===== src/rtl/controle_varredura_display_if.sv =====
// Display-scan bus: load/config inputs toward the scanner, decoder/anode drive back.
interface controle_varredura_display_if #(
  parameter int N_DIGITOS = 4
);
  localparam int IW = $clog2(N_DIGITOS);

  logic                   carregar;
  logic [4*N_DIGITOS-1:0] dados;
  logic                   supressao_zeros;
  logic [3:0]             codigo_BCD;
  logic [N_DIGITOS-1:0]   anodos;
  logic [IW-1:0]          digito_atual;
  logic                   fim_quadro;

  modport master (
    output carregar, dados, supressao_zeros,
    input  codigo_BCD, anodos, digito_atual, fim_quadro
  );

  modport slave (
    input  carregar, dados, supressao_zeros,
    output codigo_BCD, anodos, digito_atual, fim_quadro
  );
endinterface


===== src/rtl/controle_varredura_display.sv =====
// Multiplexed common-anode display scanner sharing one BCD-to-7-segment decoder.
// Double-buffered value, per-slot anti-ghost blank, optional leading-zero blanking.
module controle_varredura_display #(
  parameter int N_DIGITOS   = 4,
  parameter int DIV_REFRESH = 50000,
  parameter int T_APAGADO   = 16
) (
  input  logic                            clock,
  input  logic                            reset,
  controle_varredura_display_if.slave     bus
);
  localparam int IW = $clog2(N_DIGITOS);
  localparam int DW = $clog2(DIV_REFRESH);
  localparam logic [DW-1:0] DIV_MAX = DW'(DIV_REFRESH - 1);
  localparam logic [DW-1:0] T_AP    = DW'(T_APAGADO);
  localparam logic [IW-1:0] IDX_MAX = IW'(N_DIGITOS - 1);

  logic [DW-1:0]          div;
  logic [IW-1:0]          idx;
  logic [4*N_DIGITOS-1:0] sombra;
  logic [4*N_DIGITOS-1:0] ativo;
  logic                   pendente;

  logic                   fim_slot;
  logic                   fim;
  logic [N_DIGITOS-1:0]   zeros_acima;
  logic                   acc;
  logic [3:0]             digito;
  logic                   suprimivel;

  assign fim_slot = (div == DIV_MAX);
  assign fim      = fim_slot && (idx == IDX_MAX);

  always_ff @(posedge clock) begin
    if (reset) begin
      div      <= '0;
      idx      <= '0;
      sombra   <= '0;
      ativo    <= '0;
      pendente <= 1'b0;
    end else begin
      div <= fim_slot ? '0 : div + 1'b1;
      if (fim_slot)
        idx <= (idx == IDX_MAX) ? '0 : idx + 1'b1;
      // A load on the frame-end cycle bypasses the shadow so the newest value wins.
      if (bus.carregar) begin
        sombra <= bus.dados;
        if (fim) begin
          ativo    <= bus.dados;
          pendente <= 1'b0;
        end else begin
          pendente <= 1'b1;
        end
      end else if (fim && pendente) begin
        ativo    <= sombra;
        pendente <= 1'b0;
      end
    end
  end

  // zeros_acima[i]: digit i and every more-significant digit are exactly zero.
  always_comb begin
    zeros_acima = '0;
    acc         = 1'b1;
    for (int unsigned k = 0; k < N_DIGITOS; k++) begin
      acc = acc & (ativo[4*(N_DIGITOS-1-k) +: 4] == 4'h0);
      zeros_acima[N_DIGITOS-1-k] = acc;
    end
  end

  always_comb begin
    digito     = 4'h0;
    suprimivel = 1'b0;
    for (int unsigned i = 0; i < N_DIGITOS; i++) begin
      if (idx == IW'(i)) begin
        digito     = ativo[4*i +: 4];
        suprimivel = zeros_acima[i] && (i != 0);
      end
    end
  end

  always_comb begin
    bus.anodos     = '1;
    bus.codigo_BCD = 4'hF;
    if (div >= T_AP) begin
      bus.anodos[idx] = 1'b0;
      if (!(bus.supressao_zeros && suprimivel))
        bus.codigo_BCD = digito;
    end
  end

  assign bus.digito_atual = idx;
  assign bus.fim_quadro   = fim;
endmodule


===== src/flat_wrapper.sv =====
// flat-port wrapper written by rule: the top's interface ports become plain ports
module controle_varredura_display_flat 
#(
  parameter int N_DIGITOS   = 4,
  parameter int DIV_REFRESH = 50000,
  parameter int T_APAGADO   = 16
)
  (clock, reset, bus_carregar, bus_dados, bus_supressao_zeros, bus_codigo_BCD, bus_anodos, bus_digito_atual, bus_fim_quadro);
  controle_varredura_display_if #(.N_DIGITOS(N_DIGITOS)) bus_i ();
  input  logic clock;
  input  logic reset;
  input wire logic [$bits(bus_i.carregar)-1:0] bus_carregar;
  input wire logic [$bits(bus_i.dados)-1:0] bus_dados;
  input wire logic [$bits(bus_i.supressao_zeros)-1:0] bus_supressao_zeros;
  output wire logic [$bits(bus_i.codigo_BCD)-1:0] bus_codigo_BCD;
  output wire logic [$bits(bus_i.anodos)-1:0] bus_anodos;
  output wire logic [$bits(bus_i.digito_atual)-1:0] bus_digito_atual;
  output wire logic [$bits(bus_i.fim_quadro)-1:0] bus_fim_quadro;
  assign bus_i.carregar = bus_carregar;
  assign bus_i.dados = bus_dados;
  assign bus_i.supressao_zeros = bus_supressao_zeros;
  assign bus_codigo_BCD = bus_i.codigo_BCD;
  assign bus_anodos = bus_i.anodos;
  assign bus_digito_atual = bus_i.digito_atual;
  assign bus_fim_quadro = bus_i.fim_quadro;
  controle_varredura_display #(.N_DIGITOS(N_DIGITOS), .DIV_REFRESH(DIV_REFRESH), .T_APAGADO(T_APAGADO)) u_core (.clock(clock), .reset(reset), .bus(bus_i));
endmodule

===== config.mk =====
export PLATFORM = ihp-sg13g2
export DESIGN_NAME = controle_varredura_display_flat
export DESIGN_NICKNAME = d
export VERILOG_FILES = /design/src/rtl/controle_varredura_display_if.sv /design/src/rtl/controle_varredura_display.sv /design/src/flat_wrapper.sv
export SDC_FILE = /design/constraint.sdc
export NUM_CORES = 1
export LEC_CHECK = 0
export BUFFER_PORTS_ARGS = -buffer_cell sg13g2_buf_2
export CORE_MARGIN = 22
export CORE_UTILIZATION = 44
export DETAILED_ROUTE_END_ITERATION = 7
export GPL_ROUTABILITY_DRIVEN = 0
export PLACE_DENSITY = 0.76
export SYNTH_ARGS = -nofsm -noshare
export SYNTH_HDL_FRONTEND = slang
export SYNTH_SLANG_ARGS = --single-unit

===== constraint.sdc =====
create_clock -name clock -period 1.8 [get_ports clock]
set_clock_uncertainty 0.2 [all_clocks]
set_input_delay 0.36 -clock clock [delete_from_list [all_inputs] [get_ports clock]]
set_output_delay 0.36 -clock clock [all_outputs]
set_load 0.02 [all_outputs]

==> impl_results.md, run 1 <==
* Initial core utilization at 45.97%
* Post-synthesis sequential area ratio at approximately 54%
* Top cells by area, synth: dfrbpq_1, mux2_1, nand2_1, a21oi_1, nand2b_1
* Tap Count at 0
* R2R depth at 7
* Power Dens Cells at roughly 370 mW/mm^2
* CP endpoint kind: primary output
* Cells on Worst Hold Path at 3
* LEAKAGE at roughly 300 nW
* Reg2reg end: u_core.ativo[2]$_SDFFE_PP0P_
* Hold Crit Endpoint: u_core.sombra[2]$_SDFFE_PP0P_
* Final count of hold timing violations at 0
* Die height at between 100 and 150 um
* Post-synth top area cell: dfrbpq_1
* Synth Warn # at 1
* Internal power at 0.001778 W
* # setup viols final at 0
* Layout cell share with drive strength beyond 1 at 16.01%
* Area Growth Syn to Fin at 20.56%
* WL/cell at roughly 22 um
* Die Wd at approximately 150 um
* Netlist cell types at 27
* Critical path class: flip-flop to primary output
* Core area at between 0.01 and 0.015 mm^2
* Largest family of logic cells by synthesized area: simple AND/OR/NAND/NOR gates
* Post-synth top flop: dfrbpq_1
* Xor/xnor share of the synthesized area at roughly 4.4%
* DP Wirelength at a little under 6 mm
* Period utilization at ~98%
* Clock Latency Late Sink at between 0.2 and 0.25 ns
* # Max-Cap Violations at 0
* H-tree levels at 3
* Slew @ Worst Pin at about 0.35 ns
* Clk root buf: buf_4
* Compound-Gate Fraction of Synth Area at 4.893%
* Reg clk slew, reported paths at about 0.050 ns
* Syn Area/Cell at 18.61 um^2
* FMAX at around 0.57 GHz
* Routed WL at between 7 and 8 mm
* Number of port buffers at 30
* Reg power frac at ~75%
* DRT iter0 DRCs at between 80 and 90
* Switching Share at around 14%
* Vias in the first global route at 1990
* Post-synth top area share at between 50% and 60%
* Multiplexer area fraction after synthesis at under 10%
* Mapped Area at between 0.004 and 0.005 mm^2
* Nets at ~370
* Comb power frac at under 10%
* Simple-gate share of the synthesized area at a little under a quarter
* Reg-to-reg startpoint: u_core.div[13]$_SDFF_PP0_
* Relative slew slack at between 80% and 90%
* Crit-path max FO at 3
* Total CTS buffers at 9
* Largest net degree at the start of global routing at 9
* Reg2Reg Setup Slack at 0.13 ns
* First-pass GRT wire length at 12.35 mm
* Rows at 26
* Total power at slightly above 0.002 W
* Hold Slack at approximately 0.12 ns
* Remaining DRCs at 0
* Clock power frac at a little over a fifth
* Status: complete, no violations
* Sw power at roughly 0.0003 W
* Peak VDD IR at about 0.0023 V
* Drt first pass iters at 4
* CTS Sinks at a little over 50
* CTS tree: built
* Gr usage total at ~5.2%
* Vias per cell at approximately 5.3
* Top cell types by occurrence after synthesis: dfrbpq_1, nand2_1, a21oi_1, nand2b_1, nor2_1
* Full die area at about 0.021 mm^2
* Cell count after synthesis at 247
* Initial antenna violation count at 0
* Overflow after GRT at 0
* DR vias at 1897
* Min cycle time layout at approximately 1.8 ns
* Pins Over Slew Limit at 0
* Final worst setup slack at roughly 0.042 ns
* Setup crit start kind: flip-flop
* CP Data Required Time at 1.24 ns
* Min-Delay Path Class: input pin to flip-flop
* HP Start: bus_dados[2]
* Final ANT Viol Nets at 0
* RSZ-0062 raised after global routing: true
* Max-fanout violation count at 0
* Dominant cell by count in the synthesized netlist: dfrbpq_1
* Largest buffer count on any clock path at 2
* Worst EP arrival at between 1 and 1.5 ns
* Dpl ws at 0.1611 ns
* IO Pins at 31
* Seq cells post-synth at slightly above 50
* Diodes inserted at 0
-- layer usage --
| metal | track usage, % | part of all wire (%) | wire (um) | up-vias |
|---|---|---|---|---|
| Metal3 | 7.903 | 41 | 3246 | 26 |
| Metal5 | 0 | 0.13 | 10 | - |
| Metal2 | 13.52 | 57 | 4477 | 814 |
| Metal1 | - | - | - | 1055 |
| Metal4 | 0 | 1.4 | 113 | 2 |
-- power by group through the flow --
| stage | Clock (W) | Sequential (W) | Combinational (W) |
|---|---|---|---|
| final | 0.000440 | 0.00156 | 0.0000738 |
| after global routing | 0.000506 | 0.00156 | 0.0000850 |
| after CTS | 0.000460 | 0.00156 | 0.0000724 |
| after detailed placement | 0 | 0.00159 | 0.0000722 |
| after global placement | 0 | 0.00158 | 0.0000708 |
| after floorplan | 0 | 0.00158 | 0.0000466 |
-- area by class of cell --
class                   count  area (um^2)
inverters                   9        48.99
fillers                   583         4458
clock inverters             5        27.22
repair buffers             59        520.7
multi-input cells         172         1934
flip-flops and latches     51         2511
clock buffers               9        130.6
tie cells                  51        370.1
-- stage by stage --
step,utilization (%),TNS [ns],std cells,area [um^2]
detailed placement,52.79,0,334,5280
finish,55.42,0,356,5543
global placement,52.79,0,334,5280
global route,55.42,-0.4059,356,5543
floorplan,-,0,297,4961
CTS,54.54,0,350,5454
-- cells by family (layout without fill, tap and decap cells) --
logic type | after synthesis | in the layout
xor gates and xnor gates | 14 | 14
AOI/OAI and AO/OA | 24 | 24
muxes | 20 | 20
other | 1 | 51
and+or+nand+nor | 114 | 114
DFF | 51 | 51
buffers and inverters | 23 | 82
-- layout by cell type, fill, tap and decap left out, drive strengths merged, types with 10 or more instances in the layout --
| cell | n |
|---|---|
| inv | 14 |
| nand2 | 25 |
| buf | 68 |
| nor4 | 11 |
| nor2b | 16 |
| dfrbpq | 51 |
| tiehi | 51 |
| nor2 | 17 |
| a21oi | 19 |
| nand2b | 18 |
| mux2 | 16 |
| xnor2 | 10 |
-- worst max-delay path, cell delays in order, from the launching register on --
cell      delay, ns
dfrbpq_2       0.20
nor4_2         0.21
nand4_1        0.21
nor3_1         0.18
buf_2          0.16
-- state kept, by name (all words and copies together), names as in the netlist --
signal and flops:
u_core.ativo 16, u_core.div 16, u_core.sombra 16, u_core.bus.digito_atual 2, u_core.pendente 1
-- what timing repair did --
| action | in CTS | in global routing |
|---|---|---|
| gates resized for setup | 1 | 10 |
| hold buffers | 0 | 0 |
| setup buffers | 2 | 6 |
| endpoints found under the setup margin | 7 | 9 |
| cloned | 0 | 0 |
| pin swaps | 2 | 8 |
-- worst max path at each step --
| stage | start | endpoint | slack (ns) | depth (start not counted) |
|---|---|---|---|---|
| final | u_core.div[13]$_SDFF_PP0_ | bus_fim_quadro | 0.04 | 4 |
| after global routing | u_core.div[13]$_SDFF_PP0_ | bus_anodos[1] | -0.05 | 5 |
| after CTS | u_core.bus.digito_atual[0]$_SDFFE_PP0P_ | bus_codigo_BCD[0] | 0.003 | 5 |
| after detailed placement | u_core.div[10]$_SDFF_PP0_ | u_core.ativo[2]$_SDFFE_PP0P_ | 0.16 | 6 |
| after global placement | u_core.div[10]$_SDFF_PP0_ | u_core.ativo[7]$_SDFFE_PP0P_ | 0.21 | 6 |
| after floorplan | u_core.div[9]$_SDFF_PP0_ | u_core.ativo[10]$_SDFFE_PP0P_ | 0.21 | 6 |
No activity file was read; power rests on OpenSTA's default activity.
==> run 2: changes to the inputs <==
--- a/config.mk
+++ b/config.mk
@@ -10,7 +10,7 @@
 export CORE_UTILIZATION = 44
 export DETAILED_ROUTE_END_ITERATION = 7
 export GPL_ROUTABILITY_DRIVEN = 0
-export PLACE_DENSITY = 0.76
+export PLACE_DENSITY = 0.79
 export SYNTH_ARGS = -nofsm -noshare
 export SYNTH_HDL_FRONTEND = slang
 export SYNTH_SLANG_ARGS = --single-unit
==> constraint.sdc (replaced) <==
create_clock -name clock -period 1.4 [get_ports clock]
set_clock_uncertainty 0.2 [all_clocks]
set_input_delay 0.28 -clock clock [delete_from_list [all_inputs] [get_ports clock]]
set_output_delay 0.28 -clock clock [all_outputs]
set_load 0.02 [all_outputs]
==> run 2 against run 1 <==
The flow now finishes with violations (negative setup slack). Cell count is 8.1% higher. Clock power is 30% higher. Register-to-register slack worse by 0.20 ns. Via count is 7.7% higher. Clock-buffer cell count stayed put. Die area stayed put. Worst setup slack worse by 0.23 ns. Total power is 29% higher. Cell area is 4.6% higher. Combinational power is 46% higher. Critical path type unchanged.
==> impl_results.md, run 2 (same netlist as run 1, synthesis figures left out) <==
* Gr usage total at 5.518% (+0.33 points)
* Layout cell share with drive strength beyond 1 at 18.18% (+2.2 points)
* Metal2 Wirelength at 4.376 mm (-2.3%)
* DR vias at 2043 (+7.7%)
* Tap Count at 0 (unchanged)
* DR WL Metal3 at 3.493 mm (+7.6%)
* DP Wirelength at 6.600 mm (+12%)
* Vias per cell at 5.306 (-0.42%)
* Hold Buf Count CTS at 0 (unchanged)
* CP endpoint kind: primary output
* First-pass GRT wire length at 13.02 mm (+5.5%)
* WL/cell at 21.20 um (-3.8%)
* Rows at 26 (unchanged)
* Remaining DRCs at 0 (unchanged)
* Most used cell, CP: buf_2
* RSZ-0062 raised after global routing: true
* Core area at 0.01000 mm^2 (unchanged)
* Final worst setup slack at -0.1881 ns (-0.2303 ns)
* # Max-Cap Violations at 0 (unchanged)
* Worst EP arrival at 1.11 ns (-0.09 ns)
* Full die area at 0.02138 mm^2 (unchanged)
* Crit-path max FO at 4 (+1)
* Cells along the critical path: nor4_2, a21o_1, nand4_1, buf_2, nand3_1, buf_2
* Failing checks: negative setup slack
* Initial antenna violation count at 0 (unchanged)
* Die Wd at 146.2 um (unchanged)
* CP Data Required Time at 0.92 ns (-0.32 ns)
* Top sig layer: Metal4
* Vias in the first global route at 2075 (+4.3%)
* H-tree levels at 3 (unchanged)
* Setup crit start kind: flip-flop
* Min cycle time layout at roughly 1.6 ns
* CTS tree: built
* Diodes inserted at 0 (unchanged)
* Detail Route Metal4 WL at 293 um (+160%)
* Clock Latency Late Sink at 0.24 ns (about the same)
* Largest registers: u_core.ativo: 16 flops, u_core.div: 16 flops, u_core.sombra: 16 flops
* DRT iter0 DRCs at 128 (+49%)
* Slew @ Worst Pin at 0.1972 ns (-0.1515 ns)
* Dpl ws at -0.03702 ns (-0.1981 ns)
* Slowest stage delay, CP at 0.20 ns (about the same)
* Period utilization at 113.4%
* Most common cell after layout, fill and taps aside: tiehi
* Clk root buf: buf_4
* Final ANT Viol Nets at 0 (unchanged)
* IO Pins at 31 (unchanged)
* # setup viols final at 25 (+25)
* CTS Sinks at 51 (unchanged)
* Largest buffer count on any clock path at 2 (unchanged)
* Max-fanout violation count at 0 (unchanged)
* Total CTS buffers at 9 (unchanged)
* Relative slew slack at 92.14% (+6.0 points)
* Final count of hold timing violations at 0 (unchanged)
* Commonest cells after routing, fill and taps aside: tiehi, buf_2, dfrbpq_1, buf_1, nand2_1
* Pins Over Slew Limit at 0 (unchanged)
* Min-Delay Path Class: input pin to flip-flop
* Status: finished, violations left
* Routed WL at 8.163 mm (+4.0%)
* Initial core utilization at 45.97% (unchanged)
* Largest net degree at the start of global routing at 9 (unchanged)
* Peak VDD IR at 0.003739 V (+63%)
* Critical path class: flip-flop to primary output
* Overflow after GRT at 0 (unchanged)
* Util after Layout at 57.96% (+2.5 points)
* CP max stage cell: dfrbpq_1
* Nets at 402 (+7.8%)
* Area Growth Syn to Fin at 26.09%
* FMAX at between 0.6 and 0.7 GHz
* Number of port buffers at 30 (unchanged)
* Drt first pass iters at 4 (unchanged)
* Reg clk slew, reported paths at 0.05 ns (about the same)
* Power Dens Cells at 463.6 mW/mm^2 (+24%)
* LEAKAGE at 287.3 nW (-2.9%)
* Die height at 146.2 um (unchanged)
[run 2: cell types whose count changed in the layout (fill, tap and decap cells not counted), sizes merged]
cell  previous run  this run
buf             68        97
[run 2: area by class of cell]
class | instances | area (um^2)
Sequential cell | 51 | 2511
Timing Repair Buffer | 88 | 767.5
Clock buffer | 9 | 130.6
Fill cell | 548 | 4204
Inverter | 9 | 48.99
Tie cell | 51 | 370.1
Clock inverter | 5 | 27.22
Multi-Input combinational cell | 172 | 1941
[run 2: metal layers]
layer	GRT usage (%)	vias to the layer above
Metal3	8.526	50
Metal5	0	-
Metal4	0.08651	0
Metal1	-	1114
Metal2	14.14	879
[run 2: where the power goes]
part / internal (W) / switching (W)
registers: 0.00200 / 0.00000641
clock network: 0.000248 / 0.000326
logic: 0.0000440 / 0.0000638
total: 0.00229 / 0.000396
[run 2: final timing paths]
check        depth (start not counted)                          start                        endpoint  slack (ns)
max reg2reg                          8      u_core.div[13]$_SDFF_PP0_   u_core.ativo[14]$_SDFFE_PP0P_       -0.07
min                                  3                  bus_dados[12]  u_core.sombra[12]$_SDFFE_PP0P_        0.03
min reg2reg                          2  u_core.sombra[2]$_SDFFE_PP0P_   u_core.sombra[2]$_SDFFE_PP0P_        0.12
max                                  6   u_core.ativo[5]$_SDFFE_PP0P_               bus_codigo_BCD[0]       -0.19
[run 2: per-stage QoR]
stage          cells  area [um^2]  setup TNS [ns]  hold slack [ns]  power (W)
2_1_floorplan    297         4971          -1.423          0.08852   0.002094
3_3_place_gp     369         5568        -0.01035           0.1014   0.002134
3_5_place_dp     369         5568         -0.1740           0.1072   0.002139
4_1_cts          384         5782          -2.513          0.01661   0.002707
5_1_grt          385         5797          -4.990          0.01434   0.002774
6_report         385         5797          -2.433          0.03401   0.002687
[run 2: what timing repair did]
item / CTS / global route
setup buffers: 1 / 1
pin swaps: 3 / 6
resized for setup: 12 / 4
endpoints found under the setup margin: 30 / 38
[run 2: worst max-delay path, delay by kind of cell, from the launching register on]
kind / cells / cell delay [ns]
AO/OA/AOI/OAI: 1 / 0.14
buffers and inverters: 2 / 0.22
flip-flops: 1 / 0.20
AND/OR/NAND/NOR: 3 / 0.31
==> run 3: changes to the inputs <==
--- a/config.mk
+++ b/config.mk
@@ -8,6 +8,7 @@
 export BUFFER_PORTS_ARGS = -buffer_cell sg13g2_buf_2
 export CORE_MARGIN = 22
 export CORE_UTILIZATION = 44
+export CTS_BUF_LIST = sg13g2_buf_16
 export DETAILED_ROUTE_END_ITERATION = 7
 export GPL_ROUTABILITY_DRIVEN = 0
 export PLACE_DENSITY = 0.79
==> run 3 against run 2 <==
The flow still finishes with violations (negative setup slack). Sequential share of layout area shrank 2.5 points. Global-route usage grew 0.084 points. Utilization grew 3.4 points. Die area is the same. Cell area grew 5.9%. Sequential power is essentially flat. Maximum frequency grew 5.2%. First-iteration DRC count grew 22%. Total power grew 31%. Combinational power is essentially flat. Critical endpoint is now bus_codigo_BCD[3]. Largest power group unchanged.
==> impl_results.md, run 3 (same netlist as run 1, synthesis figures left out) <==
* Slew @ Worst Pin at 0.1983 ns (+0.001114 ns)
* DRT iter0 DRCs at 156 (+22%)
* Commonest cells after routing, fill and taps aside: tiehi, dfrbpq_1, buf_2, buf_1, nand2_1
* Most common cell after layout, fill and taps aside: tiehi
* Vias per cell at 5.344 (+0.72%)
* Max-fanout violation count at 0 (unchanged)
* Core area at 0.01000 mm^2 (unchanged)
* Period utilization at 107.8% (-5.6 points)
* Final count of hold timing violations at 0 (unchanged)
* Area Growth Syn to Fin at 33.46%
* Gr usage total at 5.602% (+0.084 points)
* Initial antenna violation count at 0 (unchanged)
* Pins Over Slew Limit at 0 (unchanged)
* Largest net degree at the start of global routing at 9 (unchanged)
* Drt first pass iters at 4 (unchanged)
* HP Start: u_core.sombra[13]$_SDFFE_PP0P_
* Hold Buf Count CTS at 0 (unchanged)
* RSZ-0062 raised after global routing: true
* Slowest stage delay, CP at 0.18 ns (-0.02 ns)
* Crit-path max FO at 4 (unchanged)
* Clk root buf: buf_16
* H-tree levels at 3 (unchanged)
* Die Wd at 146.2 um (unchanged)
* CTS Sinks at 51 (unchanged)
* Worst path bufs/invs at 2 (unchanged)
* CP Data Required Time at 0.92 ns (about the same)
* Power Dens Cells at 572.1 mW/mm^2 (+23%)
* Vias in the first global route at 2106 (+1.5%)
* Metal2 Wirelength at 4.696 mm (+7.3%)
* Nets at 406 (+1.0%)
* Cells along the critical path: nor4_2, a21o_1, nand4_1, buf_2, nand3_1, buf_2
* Critical path class: flip-flop to primary output
* Die height at 146.2 um (unchanged)
* Largest registers: u_core.ativo: 16 flops, u_core.div: 16 flops, u_core.sombra: 16 flops
* Failing checks: negative setup slack
* Setup crit start kind: flip-flop
* DR WL Metal3 at 3.542 mm (+1.4%)
* Reg clk slew, reported paths at 0.02 ns (-0.03 ns)
* Crit. Startpoint: u_core.ativo[4]$_SDFFE_PP0P_
* Final worst setup slack at -0.1097 ns (+0.07834 ns)
* Worst EP arrival at 1.03 ns (-0.08 ns)
* DP Wirelength at 6.600 mm (unchanged)
* CP endpoint kind: primary output
* Layout cell share with drive strength beyond 1 at 18.51% (+0.33 points)
* Min cycle time layout at 1.510 ns (-0.07834 ns)
* Diodes inserted at 0 (unchanged)
* First-pass GRT wire length at 13.23 mm (+1.6%)
* CP max stage cell: dfrbpq_1
* Remaining DRCs at 0 (unchanged)
* Largest buffer count on any clock path at 2 (unchanged)
* DR vias at 2079 (+1.8%)
* Post-DP Area at 0.005568 mm^2 (unchanged)
* Clock Latency Late Sink at 0.16 ns (-0.08 ns)
* Peak VDD IR at 0.008240 V (+120%)
* # setup viols final at 34 (+36%)
* FMAX at 0.6624 GHz (+5.2%)
* Full die area at 0.02138 mm^2 (unchanged)
* Detail Route Metal4 WL at 227 um (-23%)
* Rows at 26 (unchanged)
* # Max-Cap Violations at 0 (unchanged)
* LEAKAGE at 277.3 nW (-3.5%)
* Routed WL at 8.466 mm (+3.7%)
* WL/cell at 21.76 um (+2.6%)
* Overflow after GRT at 0 (unchanged)
* Initial core utilization at 45.97% (unchanged)
* Finished Cell Area at 0.006136 mm^2 (+5.9%)
* Number of port buffers at 30 (unchanged)
* Relative slew slack at 92.09% (about the same)
* Setup TNS at -1.968 ns (+0.4648 ns)
* IO Pins at 31 (unchanged)
* Most used cell, CP: buf_2
* Crit-path leading delay family: simple AND/OR/NAND/NOR gates
* Min-Delay Path Class: flip-flop to flip-flop
* Total CTS buffers at 9 (unchanged)
* Reg-to-reg startpoint: u_core.div[13]$_SDFF_PP0_
* Tap Count at 0 (unchanged)
* Final ANT Viol Nets at 0 (unchanged)
* CTS tree: built
* Util after Layout at 61.36% (+3.4 points)
* Status: finished, violations left
## run 3: routing by layer
metal / share of wire (%) / track usage, %
Metal5: 0 / 0
Metal4: 2.7 / 0
Metal3: 42 / 8.657
Metal2: 55 / 14.45
## run 3: timing repair
item / in CTS / in global routing
gates resized for setup: 13 / 7
endpoints found under the setup margin: 27 / 39
setup buffers: 6 / 0
pin swaps: 7 / 7
## run 3: final timing paths
path / to / slack [ns] / cells past startpoint
worst max-delay path: bus_codigo_BCD[3] / -0.11 / 6
worst max register to register: u_core.ativo[2]$_SDFFE_PP0P_ / -0.08 / 8
worst min register to register: u_core.sombra[13]$_SDFFE_PP0P_ / 0.11 / 2
worst min-delay path: u_core.sombra[13]$_SDFFE_PP0P_ / 0.11 / 2
## run 3: cell type report
type,count,area [um^2]
fillers,516,3865
flip-flops and latches,51,2506
multi-input cells,172,1952
repair buffers,92,823.7
clock buffers,9,408.2
tie cells,51,370.1
inverters,9,48.99
clock inverters,5,27.22
## run 3: power by group
| group | internal, W | total, W | switching (W) |
|---|---|---|---|
| registers | 0.00201 | 0.00202 | 0.00000643 |
| clock network | 0.000945 | 0.00138 | 0.000438 |
| logic | 0.0000440 | 0.000109 | 0.0000645 |
| total | 0.00300 | 0.00351 | 0.000509 |
## run 3: through the flow
step	instances	setup slack [ns]	total power, W	hold slack, ns
global route	389	-0.2090	0.003598	0.1115
finish	389	-0.1097	0.003510	0.1128
floorplan	297	-0.1287	0.002094	0.08852
detailed placement	369	-0.03702	0.002139	0.1072
global placement	369	-0.003511	0.002134	0.1014
CTS	389	-0.1387	0.003525	0.1015
## run 3: worst reg2reg max path, stage by stage, from the launching register on
cell      delay [ns]
dfrbpq_1        0.18
nor4_2          0.18
nand4_1         0.13
buf_2           0.12
buf_2           0.08
nor4_2          0.08
buf_2           0.14
buf_8           0.10
mux2_1          0.16
